This design was run with modified .lib files in place of the original ASAP7 PDK's. Gate delays, capacitances and power were changed (see the excerpt below), so these are not the results of the original ASAP7. The PDK's .lef, .gds and wire RC files are unchanged.

`src/rtl/packetizer_deadlock_monitor_if.sv`:
```
// Stream/instance block indicators and status outputs of one packetizer deadlock monitor.
// The master side drives the indicators and control; the slave side is the monitor itself.
interface packetizer_deadlock_monitor_if #(
    parameter int unsigned N_AXIS = 1,
    parameter int unsigned N_INST = 1,
    parameter int unsigned EVT_W  = 16
);
    logic [N_AXIS-1:0]        axis_block_sigs;
    logic [N_INST-1:0]        inst_idle_sigs;
    logic [N_INST-1:0]        inst_block_sigs;
    logic                     enable;
    logic                     clear;
    logic                     block;
    logic                     block_sticky;
    logic [N_AXIS+N_INST-1:0] block_src;
    logic [EVT_W-1:0]         event_count;

    modport master (
        output axis_block_sigs, inst_idle_sigs, inst_block_sigs, enable, clear,
        input  block, block_sticky, block_src, event_count
    );

    modport slave (
        input  axis_block_sigs, inst_idle_sigs, inst_block_sigs, enable, clear,
        output block, block_sticky, block_src, event_count
    );
endinterface

```
`src/rtl/packetizer_deadlock_monitor.sv`:
```
// Qualifies a dataflow deadlock candidate after HOLD_CYCLES consecutive cycles and reports
// live/sticky status, the source vector seen at entry, and a saturating entry count.
module packetizer_deadlock_monitor #(
    parameter int unsigned N_AXIS      = 1,
    parameter int unsigned N_INST      = 1,
    parameter int unsigned HOLD_CYCLES = 1,
    parameter int unsigned CNT_W       = 16,
    parameter int unsigned EVT_W       = 16
) (
    input logic                         clock,
    input logic                         reset,
    packetizer_deadlock_monitor_if.slave bus
);
    typedef enum logic [1:0] {StIdle, StArming, StBlocked} state_t;

    localparam logic [CNT_W-1:0] HoldM1 = CNT_W'(HOLD_CYCLES - 1);

    state_t                   r_state;
    state_t                   w_state_d;
    logic [CNT_W-1:0]         r_cnt;
    logic [CNT_W-1:0]         w_cnt_d;
    logic                     r_block;
    logic                     r_sticky;
    logic [N_AXIS+N_INST-1:0] r_src;
    logic [EVT_W-1:0]         r_evt;
    logic                     w_cand;
    logic                     w_entry;
    logic [EVT_W-1:0]         w_evt_inc;

    // All-idle never counts: the instance term needs at least one blocked instance.
    assign w_cand = (|bus.axis_block_sigs)
                  | ((&(bus.inst_idle_sigs | bus.inst_block_sigs)) & (|bus.inst_block_sigs));

    always_comb begin
        w_state_d = r_state;
        w_cnt_d   = r_cnt;
        unique case (r_state)
            StIdle: begin
                w_cnt_d = '0;
                if (bus.enable && w_cand) begin
                    if (HOLD_CYCLES == 1) begin
                        w_state_d = StBlocked;
                    end else begin
                        w_state_d = StArming;
                        w_cnt_d   = CNT_W'(1);
                    end
                end
            end
            StArming: begin
                if (!bus.enable || !w_cand) begin
                    w_state_d = StIdle;
                    w_cnt_d   = '0;
                end else if (r_cnt == HoldM1) begin
                    w_state_d = StBlocked;
                end else begin
                    w_cnt_d = r_cnt + CNT_W'(1);
                end
            end
            StBlocked: begin
                if (!bus.enable || !w_cand) begin
                    w_state_d = StIdle;
                    w_cnt_d   = '0;
                end
            end
            default: begin
                w_state_d = StIdle;
                w_cnt_d   = '0;
            end
        endcase
    end

    assign w_entry   = (r_state != StBlocked) && (w_state_d == StBlocked);
    assign w_evt_inc = (&r_evt) ? r_evt : r_evt + EVT_W'(1);

    always_ff @(posedge clock) begin
        if (reset) begin
            r_state  <= StIdle;
            r_cnt    <= '0;
            r_block  <= 1'b0;
            r_sticky <= 1'b0;
            r_src    <= '0;
            r_evt    <= '0;
        end else begin
            r_state <= w_state_d;
            r_cnt   <= w_cnt_d;
            r_block <= (w_state_d == StBlocked);
            // An entry in the same cycle as clear wins and restarts the count at one.
            if (w_entry) begin
                r_sticky <= 1'b1;
                r_src    <= {bus.inst_block_sigs, bus.axis_block_sigs};
                r_evt    <= bus.clear ? EVT_W'(1) : w_evt_inc;
            end else if (bus.clear) begin
                r_sticky <= 1'b0;
                r_src    <= '0;
                r_evt    <= '0;
            end
        end
    end

    assign bus.block        = r_block;
    assign bus.block_sticky = r_sticky;
    assign bus.block_src    = r_src;
    assign bus.event_count  = r_evt;
endmodule

```
`src/flat_wrapper.sv`:
```
// flat-port wrapper written by rule: the top's interface ports become plain ports
module packetizer_deadlock_monitor_flat 
#(
    parameter int unsigned N_AXIS      = 1,
    parameter int unsigned N_INST      = 1,
    parameter int unsigned HOLD_CYCLES = 1,
    parameter int unsigned CNT_W       = 16,
    parameter int unsigned EVT_W       = 16
)
  (clock, reset, bus_axis_block_sigs, bus_inst_idle_sigs, bus_inst_block_sigs, bus_enable, bus_clear, bus_block, bus_block_sticky, bus_block_src, bus_event_count);
  packetizer_deadlock_monitor_if #(.N_AXIS(N_AXIS), .N_INST(N_INST), .EVT_W(EVT_W)) bus_i ();
  input logic clock;
  input logic reset;
  input wire logic [$bits(bus_i.axis_block_sigs)-1:0] bus_axis_block_sigs;
  input wire logic [$bits(bus_i.inst_idle_sigs)-1:0] bus_inst_idle_sigs;
  input wire logic [$bits(bus_i.inst_block_sigs)-1:0] bus_inst_block_sigs;
  input wire logic [$bits(bus_i.enable)-1:0] bus_enable;
  input wire logic [$bits(bus_i.clear)-1:0] bus_clear;
  output wire logic [$bits(bus_i.block)-1:0] bus_block;
  output wire logic [$bits(bus_i.block_sticky)-1:0] bus_block_sticky;
  output wire logic [$bits(bus_i.block_src)-1:0] bus_block_src;
  output wire logic [$bits(bus_i.event_count)-1:0] bus_event_count;
  assign bus_i.axis_block_sigs = bus_axis_block_sigs;
  assign bus_i.inst_idle_sigs = bus_inst_idle_sigs;
  assign bus_i.inst_block_sigs = bus_inst_block_sigs;
  assign bus_i.enable = bus_enable;
  assign bus_i.clear = bus_clear;
  assign bus_block = bus_i.block;
  assign bus_block_sticky = bus_i.block_sticky;
  assign bus_block_src = bus_i.block_src;
  assign bus_event_count = bus_i.event_count;
  packetizer_deadlock_monitor #(.N_AXIS(N_AXIS), .N_INST(N_INST), .HOLD_CYCLES(HOLD_CYCLES), .CNT_W(CNT_W), .EVT_W(EVT_W)) u_core (.clock(clock), .reset(reset), .bus(bus_i));
endmodule
```
`config.mk`:
```
export PLATFORM = asap7
export DESIGN_NAME = packetizer_deadlock_monitor_flat
export DESIGN_NICKNAME = d
export VERILOG_FILES = /design/src/rtl/packetizer_deadlock_monitor_if.sv /design/src/rtl/packetizer_deadlock_monitor.sv /design/src/flat_wrapper.sv
export SDC_FILE = /design/constraint.sdc
export NUM_CORES = 1
export LEC_CHECK = 0
export BUFFER_PORTS_ARGS = -buffer_cell BUFx4_ASAP7_75t_R
export CAP_MARGIN = 10
export CELL_PAD_IN_SITES_DETAIL_PLACEMENT = 1
export CELL_PAD_IN_SITES_GLOBAL_PLACEMENT = 1
export CORE_AREA = 1 1 8.8 9
export CORNER = TC
export CTS_CLUSTER_SIZE = 25
export DETAILED_ROUTE_END_ITERATION = 10
export DIE_AREA = 0 0 9.8 10
export GPL_TIMING_DRIVEN = 0
export PLACE_DENSITY_LB_ADDON = 0.1
export SYNTH_ARGS = -nofsm -noshare
export SYNTH_HDL_FRONTEND = slang
export SYNTH_SLANG_ARGS = --single-unit
export TC_NLDM_LIB_FILES = /design/modified/asap7sc7p5t_AO_RVT_TT_nldm_211120.lib /design/modified/asap7sc7p5t_INVBUF_RVT_TT_nldm_220122.lib /design/modified/asap7sc7p5t_OA_RVT_TT_nldm_211120.lib /design/modified/asap7sc7p5t_SIMPLE_RVT_TT_nldm_211120.lib /design/modified/asap7sc7p5t_SEQ_RVT_TT_nldm_220123.lib
```
`constraint.sdc`:
```
# times in ps, capacitances in fF
create_clock -name clock -period 617 [get_ports clock]
set_input_delay 123.4 -clock clock [delete_from_list [all_inputs] [get_ports clock]]
set_output_delay 123.4 -clock clock [all_outputs]
set_load 1 [all_outputs]
```
`asap7_excerpts/config.mk`:
```
# From asap7/config.mk (excerpt)
# The design's config.mk overrides what is set with ?=.
export DONT_USE_CELLS          = *x1p*_ASAP7* *xp*_ASAP7*
export DONT_USE_CELLS          += SDF* ICG*
export IO_PLACER_H             ?= M4
export IO_PLACER_V             ?= M5
export PLACE_DENSITY ?= 0.60
export MIN_ROUTING_LAYER       ?= M2
export MIN_CLK_ROUTING_LAYER   ?= M4
export MAX_ROUTING_LAYER       ?= M7
```
`asap7_excerpts/tech.lef`:
```
# From asap7/lef/asap7_tech_1x_201209.lef (excerpt)
LAYER M2
  TYPE ROUTING ;
  DIRECTION HORIZONTAL ;
  WIDTH 0.018 ;
  PITCH 0.045 0.036 ;
END M2
LAYER M3
  TYPE ROUTING ;
  DIRECTION VERTICAL ;
  PITCH 0.036 ;
  WIDTH 0.018 ;
END M3
LAYER M4
  TYPE ROUTING ;
  DIRECTION HORIZONTAL ;
  PITCH 0.048 ;
  WIDTH 0.024 ;
END M4
LAYER M5
  TYPE ROUTING ;
  DIRECTION VERTICAL ;
  PITCH 0.048 ;
  WIDTH 0.024 ;
END M5
LAYER M6
  TYPE ROUTING ;
  DIRECTION HORIZONTAL ;
  PITCH 0.064 ;
  WIDTH 0.032 ;
END M6
LAYER M7
  TYPE ROUTING ;
  DIRECTION VERTICAL ;
  PITCH 0.064 ;
  WIDTH 0.032 ;
  TYPE ROUTING ;
  DIRECTION VERTICAL ;
END M7
# From asap7/lef/asap7sc7p5t_28_R_1x_220121a.lef (excerpt)
SITE asap7sc7p5t
  CLASS CORE ;
  SIZE 0.054 BY 0.270 ;
END asap7sc7p5t
```
`asap7_excerpts/setRC.tcl`:
```
# From asap7/setRC.tcl (excerpt)
# Resistance in kohm and capacitance in fF, per um of wire. Final timing uses extracted values instead.
set_layer_rc -layer M2 -resistance 4.62311E-02 -capacitance 1.84542E-01
set_layer_rc -layer M3 -resistance 3.63251E-02 -capacitance 1.53955E-01
set_layer_rc -layer M4 -resistance 2.03083E-02 -capacitance 1.89434E-01
set_layer_rc -layer M5 -resistance 1.93005E-02 -capacitance 1.71593E-01
set_layer_rc -layer M6 -resistance 1.18619E-02 -capacitance 1.76146E-01
set_layer_rc -layer M7 -resistance 1.25311E-02 -capacitance 1.47030E-01
set_wire_rc -signal -resistance 3.23151E-02 -capacitance 1.73323E-01
set_wire_rc -clock -resistance 5.13971E-02 -capacitance 1.44549E-01
```
`asap7_excerpts/modified/cells.lib`:
```
/* modified .lib: these are not the original PDK's values */
/* An excerpt, not the whole library; the values are the modified ones that the flow read. Cells:
   for some kinds of gate, the type with the most instances after synthesis of the first run. Some
   cells of the worst setup path after synthesis of the first run are included. Some of that path's
   arcs have their delay table, with only the index points near the path's slews and loads. Of an
   arc's conditions, only those that set its delay on the path are kept. Further tables are
   examples, with their first few index points only. Units and nominal conditions, the same in each
   file, are given once. Everything else is left out. */
/* /design/modified/asap7sc7p5t_AO_RVT_TT_nldm_211120.lib (modified) */
library (asap7sc7p5t_AO_RVT_TT_nldm_211120) {
  delay_model : table_lookup;
  capacitive_load_unit (1,ff);
  leakage_power_unit : "1pW";
  time_unit : "1ps";
  voltage_unit : "1V";
  nom_voltage : 0.7;
  lu_table_template (delay_template_7x7_x1) {
    variable_1 : input_net_transition;
    variable_2 : total_output_net_capacitance;
  }
  power_lut_template (power_template_7x7_x1) {
    variable_1 : input_transition_time;
    variable_2 : total_output_net_capacitance;
  }
  cell (AO31x2_ASAP7_75t_R) {
    area : 0.23328;
    leakage_power () {
      value : 268.828;
    }
    pin (Y) {
      direction : output;
      function : "(A1 * A2 * A3) + (B)";
      timing () {
        related_pin : "A1";
        timing_sense : positive_unate;
        timing_type : combinational;
        cell_rise (delay_template_7x7_x1) {
          index_1 ("5, 10");
          index_2 ("1.44, 2.88");
          values ( \
            "16.049, 18.9126", \
            "17.0995, 19.9572" \
          );
        }
      }
      internal_power () {
        related_pin : "B";
        when : "(!A1 * !A2 * !A3)";
        rise_power (power_template_7x7_x1) {
          index_1 ("5, 10, 20");
          index_2 ("1.44, 2.88, 5.76");
          values ( \
            "0.147299, 0.155954, 0.16387", \
            "0.138112, 0.146228, 0.155474", \
            "0.127944, 0.133394, 0.141193" \
          );
        }
      }
    }
    pin (A1) {
      direction : input;
      capacitance : 1.14079;
    }
    pin (A2) {
      direction : input;
      capacitance : 1.06187;
    }
    pin (A3) {
      direction : input;
      capacitance : 1.05127;
    }
    pin (B) {
      direction : input;
      capacitance : 0.939128;
    }
  }
}
/* /design/modified/asap7sc7p5t_INVBUF_RVT_TT_nldm_220122.lib (modified) */
library (asap7sc7p5t_INVBUF_RVT_TT_nldm_211120) {
  lu_table_template (delay_template_7x7_x1) {
    variable_1 : input_net_transition;
    variable_2 : total_output_net_capacitance;
  }
  cell (BUFx2_ASAP7_75t_R) {
    area : 0.0729;
    leakage_power () {
      value : 245.567;
    }
    pin (Y) {
      direction : output;
      function : "A";
      timing () {
        related_pin : "A";
        timing_sense : positive_unate;
        timing_type : combinational;
        cell_rise (delay_template_7x7_x1) {
          index_1 ("20, 40, 80");
          index_2 ("5.76, 11.52");
          values ( \
            "22.0746, 30.1279", \
            "25.986, 34.0738", \
            "31.2305, 39.3618" \
          );
        }
      }
    }
    pin (A) {
      direction : input;
      capacitance : 0.582364;
    }
  }
  cell (INVx1_ASAP7_75t_R) {
    area : 0.04374;
    leakage_power () {
      value : 72.6455;
    }
    pin (Y) {
      direction : output;
      function : "!A";
      timing () {
        related_pin : "A";
        timing_sense : negative_unate;
        timing_type : combinational;
        cell_rise (delay_template_7x7_x1) {
          index_1 ("5, 10, 20");
          index_2 ("0.72, 1.44");
          values ( \
            "5.73293, 8.16824", \
            "7.22047, 9.6412", \
            "9.62236, 12.6729" \
          );
        }
      }
    }
    pin (A) {
      direction : input;
      capacitance : 0.595131;
    }
  }
}
/* /design/modified/asap7sc7p5t_OA_RVT_TT_nldm_211120.lib (modified) */
library (asap7sc7p5t_OA_RVT_TT_nldm_211120) {
  lu_table_template (delay_template_7x7_x1) {
    variable_1 : input_net_transition;
    variable_2 : total_output_net_capacitance;
  }
  cell (OA21x2_ASAP7_75t_R) {
    area : 0.10206;
    leakage_power () {
      value : 300.519;
    }
    pin (Y) {
      direction : output;
      function : "(A1 * B) + (A2 * B)";
      timing () {
        related_pin : "A1";
        timing_sense : positive_unate;
        timing_type : combinational;
        cell_rise (delay_template_7x7_x1) {
          index_1 ("10, 20");
          index_2 ("1.44, 2.88, 5.76");
          values ( \
            "24.8068, 28.8496, 35.8626", \
            "28.4381, 32.4195, 39.4449" \
          );
        }
        cell_fall (delay_template_7x7_x1) {
          index_1 ("5, 10");
          index_2 ("2.88, 5.76");
          values ( \
            "30.0802, 36.3897", \
            "31.453, 37.7719" \
          );
        }
      }
    }
    pin (A1) {
      direction : input;
      capacitance : 0.604606;
    }
    pin (A2) {
      direction : input;
      capacitance : 0.637531;
    }
    pin (B) {
      direction : input;
      capacitance : 0.624193;
    }
  }
  cell (OA31x2_ASAP7_75t_R) {
    area : 0.2187;
    pin (Y) {
      direction : output;
      function : "(A1 * B1) + (A2 * B1) + (A3 * B1)";
      timing () {
        related_pin : "A1";
        timing_sense : positive_unate;
        timing_type : combinational;
        cell_rise (delay_template_7x7_x1) {
          index_1 ("20, 40");
          index_2 ("1.44, 2.88");
          values ( \
            "35.4323, 39.8447", \
            "42.6184, 47.0122" \
          );
        }
      }
    }
    pin (A1) {
      direction : input;
      capacitance : 0.961114;
    }
    pin (A2) {
      direction : input;
      capacitance : 0.966086;
    }
    pin (A3) {
      direction : input;
      capacitance : 1.15937;
    }
    pin (B1) {
      direction : input;
      capacitance : 0.546962;
    }
  }
  cell (OAI21x1_ASAP7_75t_R) {
    area : 0.11664;
    pin (Y) {
      direction : output;
      function : "(!A1 * !A2) + (!B)";
      timing () {
        related_pin : "B";
        timing_sense : negative_unate;
        timing_type : combinational;
        when : "(!A1 * A2)";
        cell_rise (delay_template_7x7_x1) {
          index_1 ("10, 20");
          index_2 ("5.76, 11.52, 23.04");
          values ( \
            "19.7736, 32.5166, 57.6851", \
            "23.9138, 36.6494, 61.7599" \
          );
        }
      }
    }
    pin (A1) {
      direction : input;
      capacitance : 1.21252;
    }
    pin (A2) {
      direction : input;
      capacitance : 1.03822;
    }
    pin (B) {
      direction : input;
      capacitance : 1.36325;
    }
  }
}
/* /design/modified/asap7sc7p5t_SIMPLE_RVT_TT_nldm_211120.lib (modified) */
library (asap7sc7p5t_SIMPLE_RVT_TT_nldm_211120) {
  lu_table_template (delay_template_7x7_x1) {
    variable_1 : input_net_transition;
    variable_2 : total_output_net_capacitance;
  }
  power_lut_template (power_template_7x7_x1) {
    variable_1 : input_transition_time;
    variable_2 : total_output_net_capacitance;
  }
  cell (AND2x2_ASAP7_75t_R) {
    area : 0.08748;
    pin (Y) {
      direction : output;
      function : "(A * B)";
      timing () {
        related_pin : "B";
        timing_sense : positive_unate;
        timing_type : combinational;
        cell_fall (delay_template_7x7_x1) {
          index_1 ("20, 40");
          index_2 ("1.44, 2.88");
          values ( \
            "17.0607, 19.2247", \
            "21.5828, 23.8219" \
          );
        }
      }
    }
    pin (A) {
      direction : input;
      capacitance : 0.41566;
    }
    pin (B) {
      direction : input;
      capacitance : 0.452637;
    }
  }
  cell (AND3x1_ASAP7_75t_R) {
    area : 0.08748;
    leakage_power () {
      value : 158.193;
    }
    pin (Y) {
      direction : output;
      function : "(A * B * C)";
    }
    pin (A) {
      direction : input;
      capacitance : 0.507189;
    }
    pin (B) {
      direction : input;
      capacitance : 0.475593;
    }
    pin (C) {
      direction : input;
      capacitance : 0.474969;
    }
  }
  cell (NAND2x1_ASAP7_75t_R) {
    area : 0.08748;
    leakage_power () {
      value : 167.873;
    }
    pin (Y) {
      direction : output;
      function : "(!A) + (!B)";
      timing () {
        related_pin : "A";
        timing_sense : negative_unate;
        timing_type : combinational;
        cell_rise (delay_template_7x7_x1) {
          index_1 ("5, 10, 20");
          index_2 ("0.72, 1.44, 2.88");
          values ( \
            "6.12249, 7.87137, 11.2825", \
            "7.13457, 8.94086, 12.3406", \
            "9.29291, 11.0652, 14.507" \
          );
        }
      }
    }
    pin (A) {
      direction : input;
      capacitance : 1.12881;
    }
    pin (B) {
      direction : input;
      capacitance : 1.12898;
    }
  }
  cell (NOR2x1_ASAP7_75t_R) {
    area : 0.08748;
    leakage_power () {
      value : 105.861;
    }
    pin (Y) {
      direction : output;
      function : "(!A * !B)";
      timing () {
        related_pin : "A";
        timing_sense : negative_unate;
        timing_type : combinational;
        cell_rise (delay_template_7x7_x1) {
          index_1 ("5, 10, 20");
          index_2 ("0.72, 1.44, 2.88");
          values ( \
            "7.02708, 9.15136, 13.3362", \
            "8.16553, 10.3066, 14.5132", \
            "9.97305, 12.3555, 16.5847" \
          );
        }
      }
    }
    pin (A) {
      direction : input;
      capacitance : 1.11151;
    }
    pin (B) {
      direction : input;
      capacitance : 1.12907;
    }
  }
  cell (OR3x1_ASAP7_75t_R) {
    area : 0.08748;
    leakage_power () {
      value : 227.209;
    }
    pin (Y) {
      direction : output;
      function : "(A) + (B) + (C)";
      timing () {
        related_pin : "A";
        timing_sense : positive_unate;
        timing_type : combinational;
        cell_rise (delay_template_7x7_x1) {
          index_1 ("5, 10");
          index_2 ("0.72, 1.44, 2.88");
          values ( \
            "9.57938, 11.7828, 15.9701", \
            "10.7859, 12.9851, 17.1791" \
          );
        }
      }
      internal_power () {
        related_pin : "C";
        rise_power (power_template_7x7_x1) {
          index_1 ("5, 10");
          index_2 ("0.72, 1.44, 2.88");
          values ( \
            "0.0811427, 0.0845376, 0.0874667", \
            "0.0781509, 0.0814828, 0.0849433" \
          );
        }
      }
    }
    pin (A) {
      direction : input;
      capacitance : 0.579679;
    }
    pin (B) {
      direction : input;
      capacitance : 0.542001;
    }
    pin (C) {
      direction : input;
      capacitance : 0.542281;
    }
  }
  cell (XOR2x2_ASAP7_75t_R) {
    area : 0.16038;
    leakage_power () {
      value : 330.227;
    }
    pin (Y) {
      direction : output;
      function : "(A * !B) + (!A * B)";
      timing () {
        related_pin : "A";
        timing_sense : positive_unate;
        timing_type : combinational;
        when : "!B";
        cell_rise (delay_template_7x7_x1) {
          index_1 ("5, 10, 20");
          index_2 ("1.44, 2.88, 5.76");
          values ( \
            "21.7255, 25.41, 31.7247", \
            "22.8632, 26.5452, 32.8598", \
            "24.9727, 28.6376, 34.9302" \
          );
        }
      }
    }
    pin (A) {
      direction : input;
      capacitance : 1.07738;
    }
    pin (B) {
      direction : input;
      capacitance : 1.13728;
    }
  }
}
/* /design/modified/asap7sc7p5t_SEQ_RVT_TT_nldm_220123.lib (modified) */
library (asap7sc7p5t_SEQ_RVT_TT_nldm_220123) {
  lu_table_template (delay_template_7x7) {
    variable_1 : input_net_transition;
    variable_2 : total_output_net_capacitance;
  }
  power_lut_template (passive_power_template_7x1) {
    variable_1 : input_transition_time;
  }
  cell (DFFHQNx1_ASAP7_75t_R) {
    area : 0.2916;
    leakage_power () {
      value : 500.827;
    }
    pin (QN) {
      direction : output;
      function : "IQN";
      timing () {
        related_pin : "CLK";
        timing_sense : non_unate;
        timing_type : rising_edge;
        cell_rise (delay_template_7x7) {
          index_1 ("5, 10, 20");
          index_2 ("0.72, 1.44, 2.88");
          values ( \
            "30.0068, 33.1254, 38.2047", \
            "31.1112, 34.2334, 39.3138", \
            "33.1965, 36.3196, 41.3994" \
          );
        }
      }
    }
    pin (CLK) {
      direction : input;
      capacitance : 0.59342;
      internal_power () {
        when : "(!D * !QN)";
        fall_power (passive_power_template_7x1) {
          index_1 ("5, 10, 20");
          values ( \
            "0.763203, 0.758639, 0.750793" \
          );
        }
      }
    }
    pin (D) {
      direction : input;
      capacitance : 0.698528;
    }
    ff (IQN,IQNN) {
      clocked_on : "CLK";
      next_state : "!D";
    }
  }
}
```
Results with the modified .lib:
# The excerpt's cells in the synthesized netlist of the first run

Cells by type:

| cell type        | number | area (µm²) |
|---|---|---|
| DFFHQNx1         | 37     | 10.789 |
| INVx1            | 31     | 1.356 |
| OR3x1            | 19     | 1.662 |
| AND3x1           | 18     | 1.575 |
| OA21x2           | 10     | 1.021 |
| OAI21x1          | 9      | 1.050 |
| BUFx2            | 8      | 0.583 |
| AO31x2           | 7      | 1.633 |
| OA31x2           | 6      | 1.312 |
| AND2x2           | 6      | 0.525 |
| XOR2x2           | 5      | 0.802 |
| NAND2x1          | 5      | 0.437 |
| NOR2x1           | 5      | 0.437 |
| other types (14) | 51     | 5.817 |
| total            | 217    | 29.000 |

# Cell delays on the worst setup path before layout of the first run

OpenSTA, ideal clock, no wires.

Path kind: input to register
Arrival at the input port: 123.4 ps

Arcs:

| cell type | arc     | edge in and out | input slew (ps) | fanout | load (fF) | arc delay (ps) |
|---|---|---|---|---|---|---|
| OA21x2    | A1 to Y | fall to fall    | 0.0             | 6      | 3.49      | 30.0 |
| AND2x2    | B to Y  | fall to fall    | 20.0            | 4      | 2.88      | 19.2 |
| OAI21x1   | B to Y  | fall to rise    | 10.4            | 7      | 5.90      | 20.2 |
| BUFx2     | A to Y  | rise to rise    | 63.6            | 10     | 6.31      | 29.9 |
| OA31x2    | A1 to Y | rise to rise    | 22.7            | 1      | 0.60      | 33.8 |
| OA21x2    | A1 to Y | rise to rise    | 11.1            | 1      | 0.70      | 23.1 |

Arrival: 279.7 ps
Data required time: 604.2 ps
Path slack: 324.5 ps

Results with the modified .lib:
==> reports/results.ini, run 1 <==
[sta]
finalHoldViolCount=0
maxSlewHeadroom_pct=73.7
finalCritPeriodShare_pct=46.5
holdWs_ps=41.9
maxSlewViolCount=0
fin_tns_setup_ps=0
max_freq_ghz=3.48
tightestPinTransition_ps=84.0
skew_ps=5.14
fin_crit_ps=287
setup_viol=0
rsz0062_at_grt=no

[logic_synthesis]
synth_seq_cells=37
avgSynthCellArea_um2=0.134
synth-simple-area-share_pct=28.7
synth_warnings=1
syn_nets=224
synth_area_um2=29.0
synth_fa_ha_area_share_pct=0
ys_seq_area_share_pct=37.2
synth_comb_area_leader=simple AND/OR/NAND/NOR gates
syn_inst=217
synth.distinct_cells=27
yosys.area_share.xor_xnor_pct=2.77
synth_compound_area_share_pct=23.7

[floorplanning]
die_x_um=9.80
ios=27
rows=29
die-height_um=10
core_area_um2=60.5
dieArea_um2=98.0
start_util_pct=48.0

[clocking]
htreeDepth=2
clock_latency_ps=40
cts_buffers=5
cts_buffer_depth=2
hold_buffers=0
cts_setup_buffers=0
clk_pin_slew_worst_paths_ps=30
tritoncts=built
numClockSinks=37
cts_root_buf=BUFx2
cts_resized=0

[critical_path]
reg2regPathDepth=6
startpoint_type=input pin
cp.arrival_ps=317
end_kind=register
crit_cells=7
path_cells=BUFx4 -> OA21x2 -> AND2x2 -> OAI21x1 -> BUFx2 -> OA31x2 -> OA21x2
path_buf_inv=2
path_class=input pin to register
critPathMaxFanout=10
cp_slowest_stage_delay_ps=37
cp_data_required_time_ps=647
cpLargestDelayFamily=compound AO/OA/AOI/OAI gates
crit_path_frequent_cell=OA21x2
slowest_stage=OA31x2

[detailed_routing]
drcViolationCount=0
m2_length_um=221
drt_pass1_iterations=2
wl_m4_um=26
drt-initial-drc-count=23
routed_wl_um=557
wl_m3_um=290
ant_nets=0
vias=2067
vias_per_cell=6.73
routedWlPerCell_um=1.81

[placed_design]
dp_cells=299
port_buffers=24
place_congestion=0.549
dpl.hpwl_um=424

[cells_and_area]
antenna_cells=0
final_nets=255
layout.cells.non_filler=307
synthToLayoutAreaGrowth_pct=16.4
drive_gt1_share_pct=35.7
nFillCells=430

[power_and_ir_drop]
p_leak_nw=58.2
ir_worst_vdd_mv=1.05
powerDensity_nw_per_um2=4330

[global_routing]
grt_max_degree=13
grt_overflow=0
grt_util_all_layers_pct=7.26
grt_first_pass_wirelength_um=914
grt_pass1_vias=2052

[min_path]
worst_hold_path_type=register to register
min_delay_path_depth=2

[run_status]
outcome=completed

[flow_run]
maxCapViolations=0

-- final cells by class --
type	count	area, um^2	share of cell area, %
inverters	31	1.36	4.02
clock inverters	3	0.248	0.734
well taps	58	1.69	5.01
plain buffers	10	0.875	2.59
clock buffers	5	0.365	1.08
flip-flops and latches	37	10.8	32.0
repair buffers	24	2.45	7.26
multi-input cells	139	16.0	47.3
-- worst register-to-register path, delay by kind of cell (launching register included) --
kind	cells	stage delay, ps
AO/OA/AOI/OAI	2	52
flip-flops	1	50
buffers and inverters	1	34
AND/OR/NAND/NOR	3	95
-- kinds of logic (layout without fill, tap and decap cells) --
kind of cell | Yosys count | after routing
AND/OR/NAND/NOR | 86 | 86
flip-flops | 37 | 37
XOR/XNOR | 5 | 5
buffers and inverters | 41 | 73
AO/OA/AOI/OAI | 48 | 48
-- path summary, 6_finish.rpt --
| check | to | slack, ps | startpoint |
|---|---|---|---|
| max | u_core.bus.event_count[14] | 330 | bus_axis_block_sigs |
| min | u_core.bus.block_src[1] | 42 | u_core.bus.block_src[1] |
| max reg2reg | u_core.bus.event_count[15] | 376 | u_core.r_cnt[8] |
| min reg2reg | u_core.bus.block_src[1] | 42 | u_core.bus.block_src[1] |
-- metal layers --
| layer | share of wire (%) | track usage [%] |
|---|---|---|
| M2 | 40 | 14.2 |
| M3 | 52 | 16.2 |
| M4 | 4.7 | 2.18 |
| M5 | 3.2 | 2.32 |
| M6 | 0 | 0 |
| M7 | 0 | 0 |
-- where the power goes --
group          switching, mW  internal [mW]
Combinational        0.00507        0.00397
Sequential          0.000555         0.0946
Clock                 0.0300         0.0120
Total                 0.0356          0.110
-- stage by stage --
stage / cell area, um^2 / worst slack (ps) / power [mW] / utilization [%]
2_1_floorplan: 29.0 / 325 / 0.105 / -
3_3_place_gp: 33.1 / 289 / 0.108 / 54.8
3_5_place_dp: 33.1 / 289 / 0.108 / 54.8
4_1_cts: 33.8 / 333 / 0.147 / 55.8
5_1_grt: 33.8 / 330 / 0.149 / 55.8
6_report: 33.8 / 330 / 0.146 / 55.8
-- placed cells by master (no fill, tap or decap) --
cell type and instances:
DFFHQNx1 37, INVx1 31, BUFx4 24, OR3x1 19, AND3x1 18, BUFx2 13, OA21x2 10, OAI21x1 9
OR5x1 8, AND4x1 8, AO31x2 7, AND2x2 6, OR4x1 6, OA31x2 6, OA211x2 6, XOR2x2 5
OR2x2 5, NOR2x1 5, NAND2x1 5, AND5x1 4, AO21x1 4, AOI21x1 3, BUFx6f 2, INVx3 2
OR4x2 1, NOR3x2 1, AOI22x1 1, AO22x1 1, AOI211x1 1, INVx5 1
-- cells in the mapped netlist, drive strengths merged --
master  count  area share, %
OA211       6            2.4
AND4        8            2.8
DFFHQN     37             37
OR5         8            3.2
OR2         5            1.5
OA21       10            3.5
OR4         7            2.5
OAI21       9            3.6
AND3       18            5.4
AOI21       3            1.2
NOR2        5            1.5
XOR2        5            2.8
AND2        6            1.8
OR3        19            5.7
AO21        4            1.2
AND5        4            1.6
INV        31            4.7
AO22        1           0.45
BUF        10            3.0
NOR3        1            1.0
NAND2       5            1.5
AO31        7            5.6
AOI211      1           0.60
OA31        6            4.5
AOI22       1           0.50
-- state kept, by name (all words and copies together), names as in the netlist --
register / count
u_core.r_state: 2
u_core.bus.block_sticky: 1
u_core.r_cnt: 16
u_core.bus.event_count: 16
u_core.bus.block_src: 2
(Power assumes the default switching activity.)
==> run 2: changes to the inputs <==
--- a/config.mk
+++ b/config.mk
@@ -9,11 +9,11 @@
 export CAP_MARGIN = 10
 export CELL_PAD_IN_SITES_DETAIL_PLACEMENT = 1
 export CELL_PAD_IN_SITES_GLOBAL_PLACEMENT = 1
-export CORE_AREA = 1 1 8.8 9
+export CORE_AREA = 1 1 9.1 9.3
 export CORNER = TC
 export CTS_CLUSTER_SIZE = 25
 export DETAILED_ROUTE_END_ITERATION = 10
-export DIE_AREA = 0 0 9.8 10
+export DIE_AREA = 0 0 10.1 10.3
 export GPL_TIMING_DRIVEN = 0
 export PLACE_DENSITY_LB_ADDON = 0.1
 export SYNTH_ARGS = -nofsm -noshare
==> constraint.sdc (replaced) <==
# times in ps, capacitances in fF
create_clock -name clock -period 290 [get_ports clock]
set_input_delay 58 -clock clock [delete_from_list [all_inputs] [get_ports clock]]
set_output_delay 58 -clock clock [all_outputs]
set_load 1 [all_outputs]
Results with the modified .lib:
==> reports/results.ini, run 2 (same netlist as run 1, synthesis figures left out) <==
[run_status]
outcome=completed

[sta]
maxSlewViolCount=0
finalCritPeriodShare_pct=83.1
tightestPinTransition_ps=80.6
fin_crit_ps=241
setup_viol=0
fin_tns_setup_ps=0
skew_ps=4.99
maxSlewHeadroom_pct=74.8
rsz0062_at_grt=no
finalHoldViolCount=0
max_freq_ghz=4.15

[min_path]
worst_hold_path_type=input pin to register
hold_start=bus_clear

[detailed_routing]
routed_wl_um=589
ant_nets=0
routedWlPerCell_um=1.91
drt_pass1_iterations=3
vias=2104
drcViolationCount=0
drt-initial-drc-count=39
vias_per_cell=6.81

[power_and_ir_drop]
powerDensity_nw_per_um2=9220
p_leak_nw=58.2
ir_worst_vdd_mv=1.83

[critical_path]
critPathMaxFanout=10
r2r_slack_ps=49
startpoint_type=register
r2r_start=u_core.r_cnt[14]
reg2regPathDepth=6
path_class=register to register
cp_data_required_time_ps=321
r2r-end=u_core.bus.event_count[15]
cp.arrival_ps=272
end_kind=register
cp-startpoint=u_core.r_cnt[14]
critPathCapture=u_core.bus.event_count[15]

[clocking]
cts_resized=0
cts_setup_buffers=0
htreeDepth=2
hold_buffers=0
cts_root_buf=BUFx2
tritoncts=built
clock_latency_ps=40
clk_pin_slew_worst_paths_ps=32
numClockSinks=37
cts_buffers=5
cts_buffer_depth=2

[cells_and_area]
nFillCells=471
fin_util_pct=51.9
multi_input_comb_area_um2=16.0
antenna_cells=0
synthToLayoutAreaGrowth_pct=16.6
final_cell_mix=DFFHQNx1 (37), INVx1 (31), BUFx4 (24)
regArea_um2=10.8
layout_commonest_cell=DFFHQNx1
final_nets=255
drive_gt1_share_pct=35.7

[global_routing]
grt_first_pass_wirelength_um=946
grt_overflow=0
grt_max_degree=13
grt_util_all_layers_pct=7.15
grt_pass1_vias=2009

[flow_run]
maxCapViolations=0

[placed_design]
dpl.hpwl_um=431
place_congestion=0.530
port_buffers=24

[floorplanning]
dieArea_um2=104
die_x_um=10.1
start_util_pct=44.5
rows=30
die-height_um=10.3
core_area_um2=65.2
ios=27

==> run 2: cell counts in the layout (fill, tap and decap cells not counted) <==
Identical to the previous run, type by type.
==> run 2: layout make-up <==
cell class                 count  area share (%)
multi-input combinational    139            47.3
sequential                    37            31.9
timing repair buffer          24            7.24
tap                           60            5.17
inverter                      31            4.01
buffer                        10            2.59
clock buffer                   5            1.08
clock inverter                 3           0.733
==> run 2: per-layer routing <==
| layer | global-route usage (%) | wire length (um) | vias up |
|---|---|---|---|
| M2 | 18.1 | 277 | 1172 |
| M4 | 2.51 | 40 | 15 |
| M6 | 0 | 0 | 0 |
| M7 | 0 | 0 | - |
| M1 | - | - | 844 |
| M5 | 1.75 | 9 | 0 |
| M3 | 12.7 | 261 | 73 |
==> run 2: how the worst min path moves through the flow <==
| stage | to | slack [ps] | cells after the start |
|---|---|---|---|
| floorplan | u_core.bus.event_count[15] | 39 | 1 |
| global placement | u_core.bus.event_count[15] | 41 | 1 |
| detailed placement | u_core.bus.event_count[15] | 41 | 1 |
| CTS | u_core.bus.event_count[15] | 30 | 2 |
| global route | u_core.bus.event_count[15] | 28 | 2 |
| finish | u_core.bus.event_count[15] | 30 | 2 |
==> run 2: stage by stage <==
stage,area (um^2),cells,hold WS [ps],power [mW],worst slack [ps]
detailed placement,33.2,301,41.4,0.231,23.5
global placement,33.2,301,40.5,0.231,24.1
global route,33.8,309,28.3,0.319,41.7
floorplan,29.0,217,38.9,0.224,62.9
finish,33.8,309,30.4,0.312,49.0
CTS,33.8,309,30.1,0.313,49.4
==> run 2: critical path, cell delays in order, from the launching register on <==
cell	delay, ps
DFFHQNx1	50
AND4x1	25
AND4x1	34
OAI21x1	38
BUFx2	33
OR5x1	36
AOI211x1	12
==> run 2: power breakdown <==
| group | switching, mW | leakage, nW | internal (mW) |
|---|---|---|---|
| clock network | 0.0642 | 1.01 | 0.0255 |
| logic | 0.0111 | 39.4 | 0.00844 |
| registers | 0.00120 | 17.7 | 0.201 |
| total | 0.0765 | 58.2 | 0.235 |
==> run 3: changes to the inputs <==
--- a/config.mk
+++ b/config.mk
@@ -9,11 +9,11 @@
 export CAP_MARGIN = 10
 export CELL_PAD_IN_SITES_DETAIL_PLACEMENT = 1
 export CELL_PAD_IN_SITES_GLOBAL_PLACEMENT = 1
-export CORE_AREA = 1 1 9.1 9.3
+export CORE_AREA = 1 1 9.5 9.7
 export CORNER = TC
 export CTS_CLUSTER_SIZE = 25
 export DETAILED_ROUTE_END_ITERATION = 10
-export DIE_AREA = 0 0 10.1 10.3
+export DIE_AREA = 0 0 10.5 10.7
 export GPL_TIMING_DRIVEN = 0
 export PLACE_DENSITY_LB_ADDON = 0.1
 export SYNTH_ARGS = -nofsm -noshare
==> constraint.sdc (replaced) <==
# times in ps, capacitances in fF
create_clock -name clock -period 219 [get_ports clock]
set_input_delay 43.8 -clock clock [delete_from_list [all_inputs] [get_ports clock]]
set_output_delay 43.8 -clock clock [all_outputs]
set_load 1 [all_outputs]
Results with the modified .lib:
==> reports/results.ini, run 3 (same netlist as run 1, synthesis figures left out) <==
[clocking]
clk_pin_slew_worst_paths_ps=31
numClockSinks=37
htreeDepth=2
cts_buffer_depth=2
tritoncts=built
clock_latency_ps=41
cts_buffers=5
cts_root_buf=BUFx2

[global_routing]
grt_first_pass_wirelength_um=974
grt_max_degree=13
grt_pass1_vias=1968
grt_util_all_layers_pct=6.82
grt_overflow=0

[sta]
setup_viol=0
maxSlewViolCount=0
fin_crit_ps=217
worst_slack_ps=2.11
tightestPinTransition_ps=39.8
maxSlewHeadroom_pct=87.6
finalCritPeriodShare_pct=99.0
max_freq_ghz=4.61
finalHoldViolCount=0
skew_ps=5.59

[floorplanning]
dieArea_um2=112
core_area_um2=70.5
die_x_um=10.5
ios=27
rows=31
start_util_pct=41.1
die-height_um=10.7

[cells_and_area]
synthToLayoutAreaGrowth_pct=24.6
final_cell_mix=DFFHQNx1 (37), INVx1 (31), BUFx3 (25)
layout_commonest_cell=DFFHQNx1
antenna_cells=0
multi_input_comb_area_um2=16.0
drive_gt1_share_pct=42.0
nFillCells=493
regArea_um2=10.8
final_nets=280
layout.cells.non_filler=336

[critical_path]
path_cells=OR5x1 -> OR4x2 -> OR3x1 -> BUFx6f -> AND5x1 -> OA21x2
path_class=register to register
cp_slowest_stage_delay_ps=42
cp_data_required_time_ps=257
path_buf_inv=1
end_kind=register
cp.arrival_ps=254
critPathMaxFanout=10
slowest_stage=OR4x2
cpLargestDelayFamily=simple AND/OR/NAND/NOR gates
startpoint_type=register

[placed_design]
dpl.hpwl_um=427
dp_cells=303
place_congestion=0.520
dpl_worst_slack_ps=-29.6
port_buffers=24

[detailed_routing]
ant_nets=0
vias_per_cell=6.64
drt_pass1_iterations=3
vias=2230
routed_wl_um=618
drt-initial-drc-count=37
routedWlPerCell_um=1.84
drcViolationCount=0

[power_and_ir_drop]
powerDensity_nw_per_um2=11500
ir_worst_vdd_mv=2.83
p_leak_nw=67.4

[flow_run]
maxCapViolations=0

[min_path]
worst_hold_path_type=input pin to register

[run_status]
outcome=completed

run 3: final timing paths:
check	startpoint	to	slack (ps)	cells past startpoint
setup / recovery	u_core.bus.event_count[4]	u_core.bus.event_count[14]	2	6
setup reg to reg	u_core.bus.event_count[4]	u_core.bus.event_count[14]	2	6
hold reg to reg	u_core.bus.event_count[15]	u_core.bus.event_count[15]	41	1
hold / removal	bus_clear	u_core.bus.event_count[15]	15	2
run 3: per-layer routing:
| metal | routed length [um] | vias up | track usage [%] |
|---|---|---|---|
| M7 | 0 | - | 0 |
| M3 | 265 | 72 | 11.9 |
| M6 | 0 | 0 | 0 |
| M1 | - | 894 | - |
| M5 | 8 | 0 | 1.45 |
| M2 | 303 | 1253 | 17.2 |
| M4 | 41 | 11 | 2.74 |
run 3: timing repair:
action | in CTS | in global routing
setup buffers | 12 | 13
pin swaps | 5 | 4
gates resized for setup | 0 | 2
setup endpoints to repair | 14 | 10
hold buffers | 0 | 0
run 3: through the flow:
step / power [mW] / area (um^2) / util [%] / TNS (ps) / hold slack, ps
floorplan: 0.296 / 29.0 / - / -5.64 / 38.9
global placement: 0.306 / 33.3 / 47.2 / -240 / 41.9
detailed placement: 0.306 / 33.3 / 47.2 / -238 / 41.6
CTS: 0.419 / 35.0 / 49.6 / 0 / 14.6
global route: 0.424 / 36.1 / 51.3 / -0.341 / 14.3
finish: 0.417 / 36.1 / 51.3 / 0 / 15.4
run 3: cell type report:
class	instances	share of cell area (%)
inverters	31	3.75
plain buffers	10	2.46
repair buffers	49	13.0
flip-flops and latches	37	29.9
clock inverters	3	0.686
clock buffers	5	1.01
well taps	62	5.00
multi-input cells	139	44.3
run 3: where the power goes:
part / switching, mW / internal (mW)
Clock: 0.0863 / 0.0338
Combinational: 0.0156 / 0.0134
Sequential: 0.00110 / 0.266
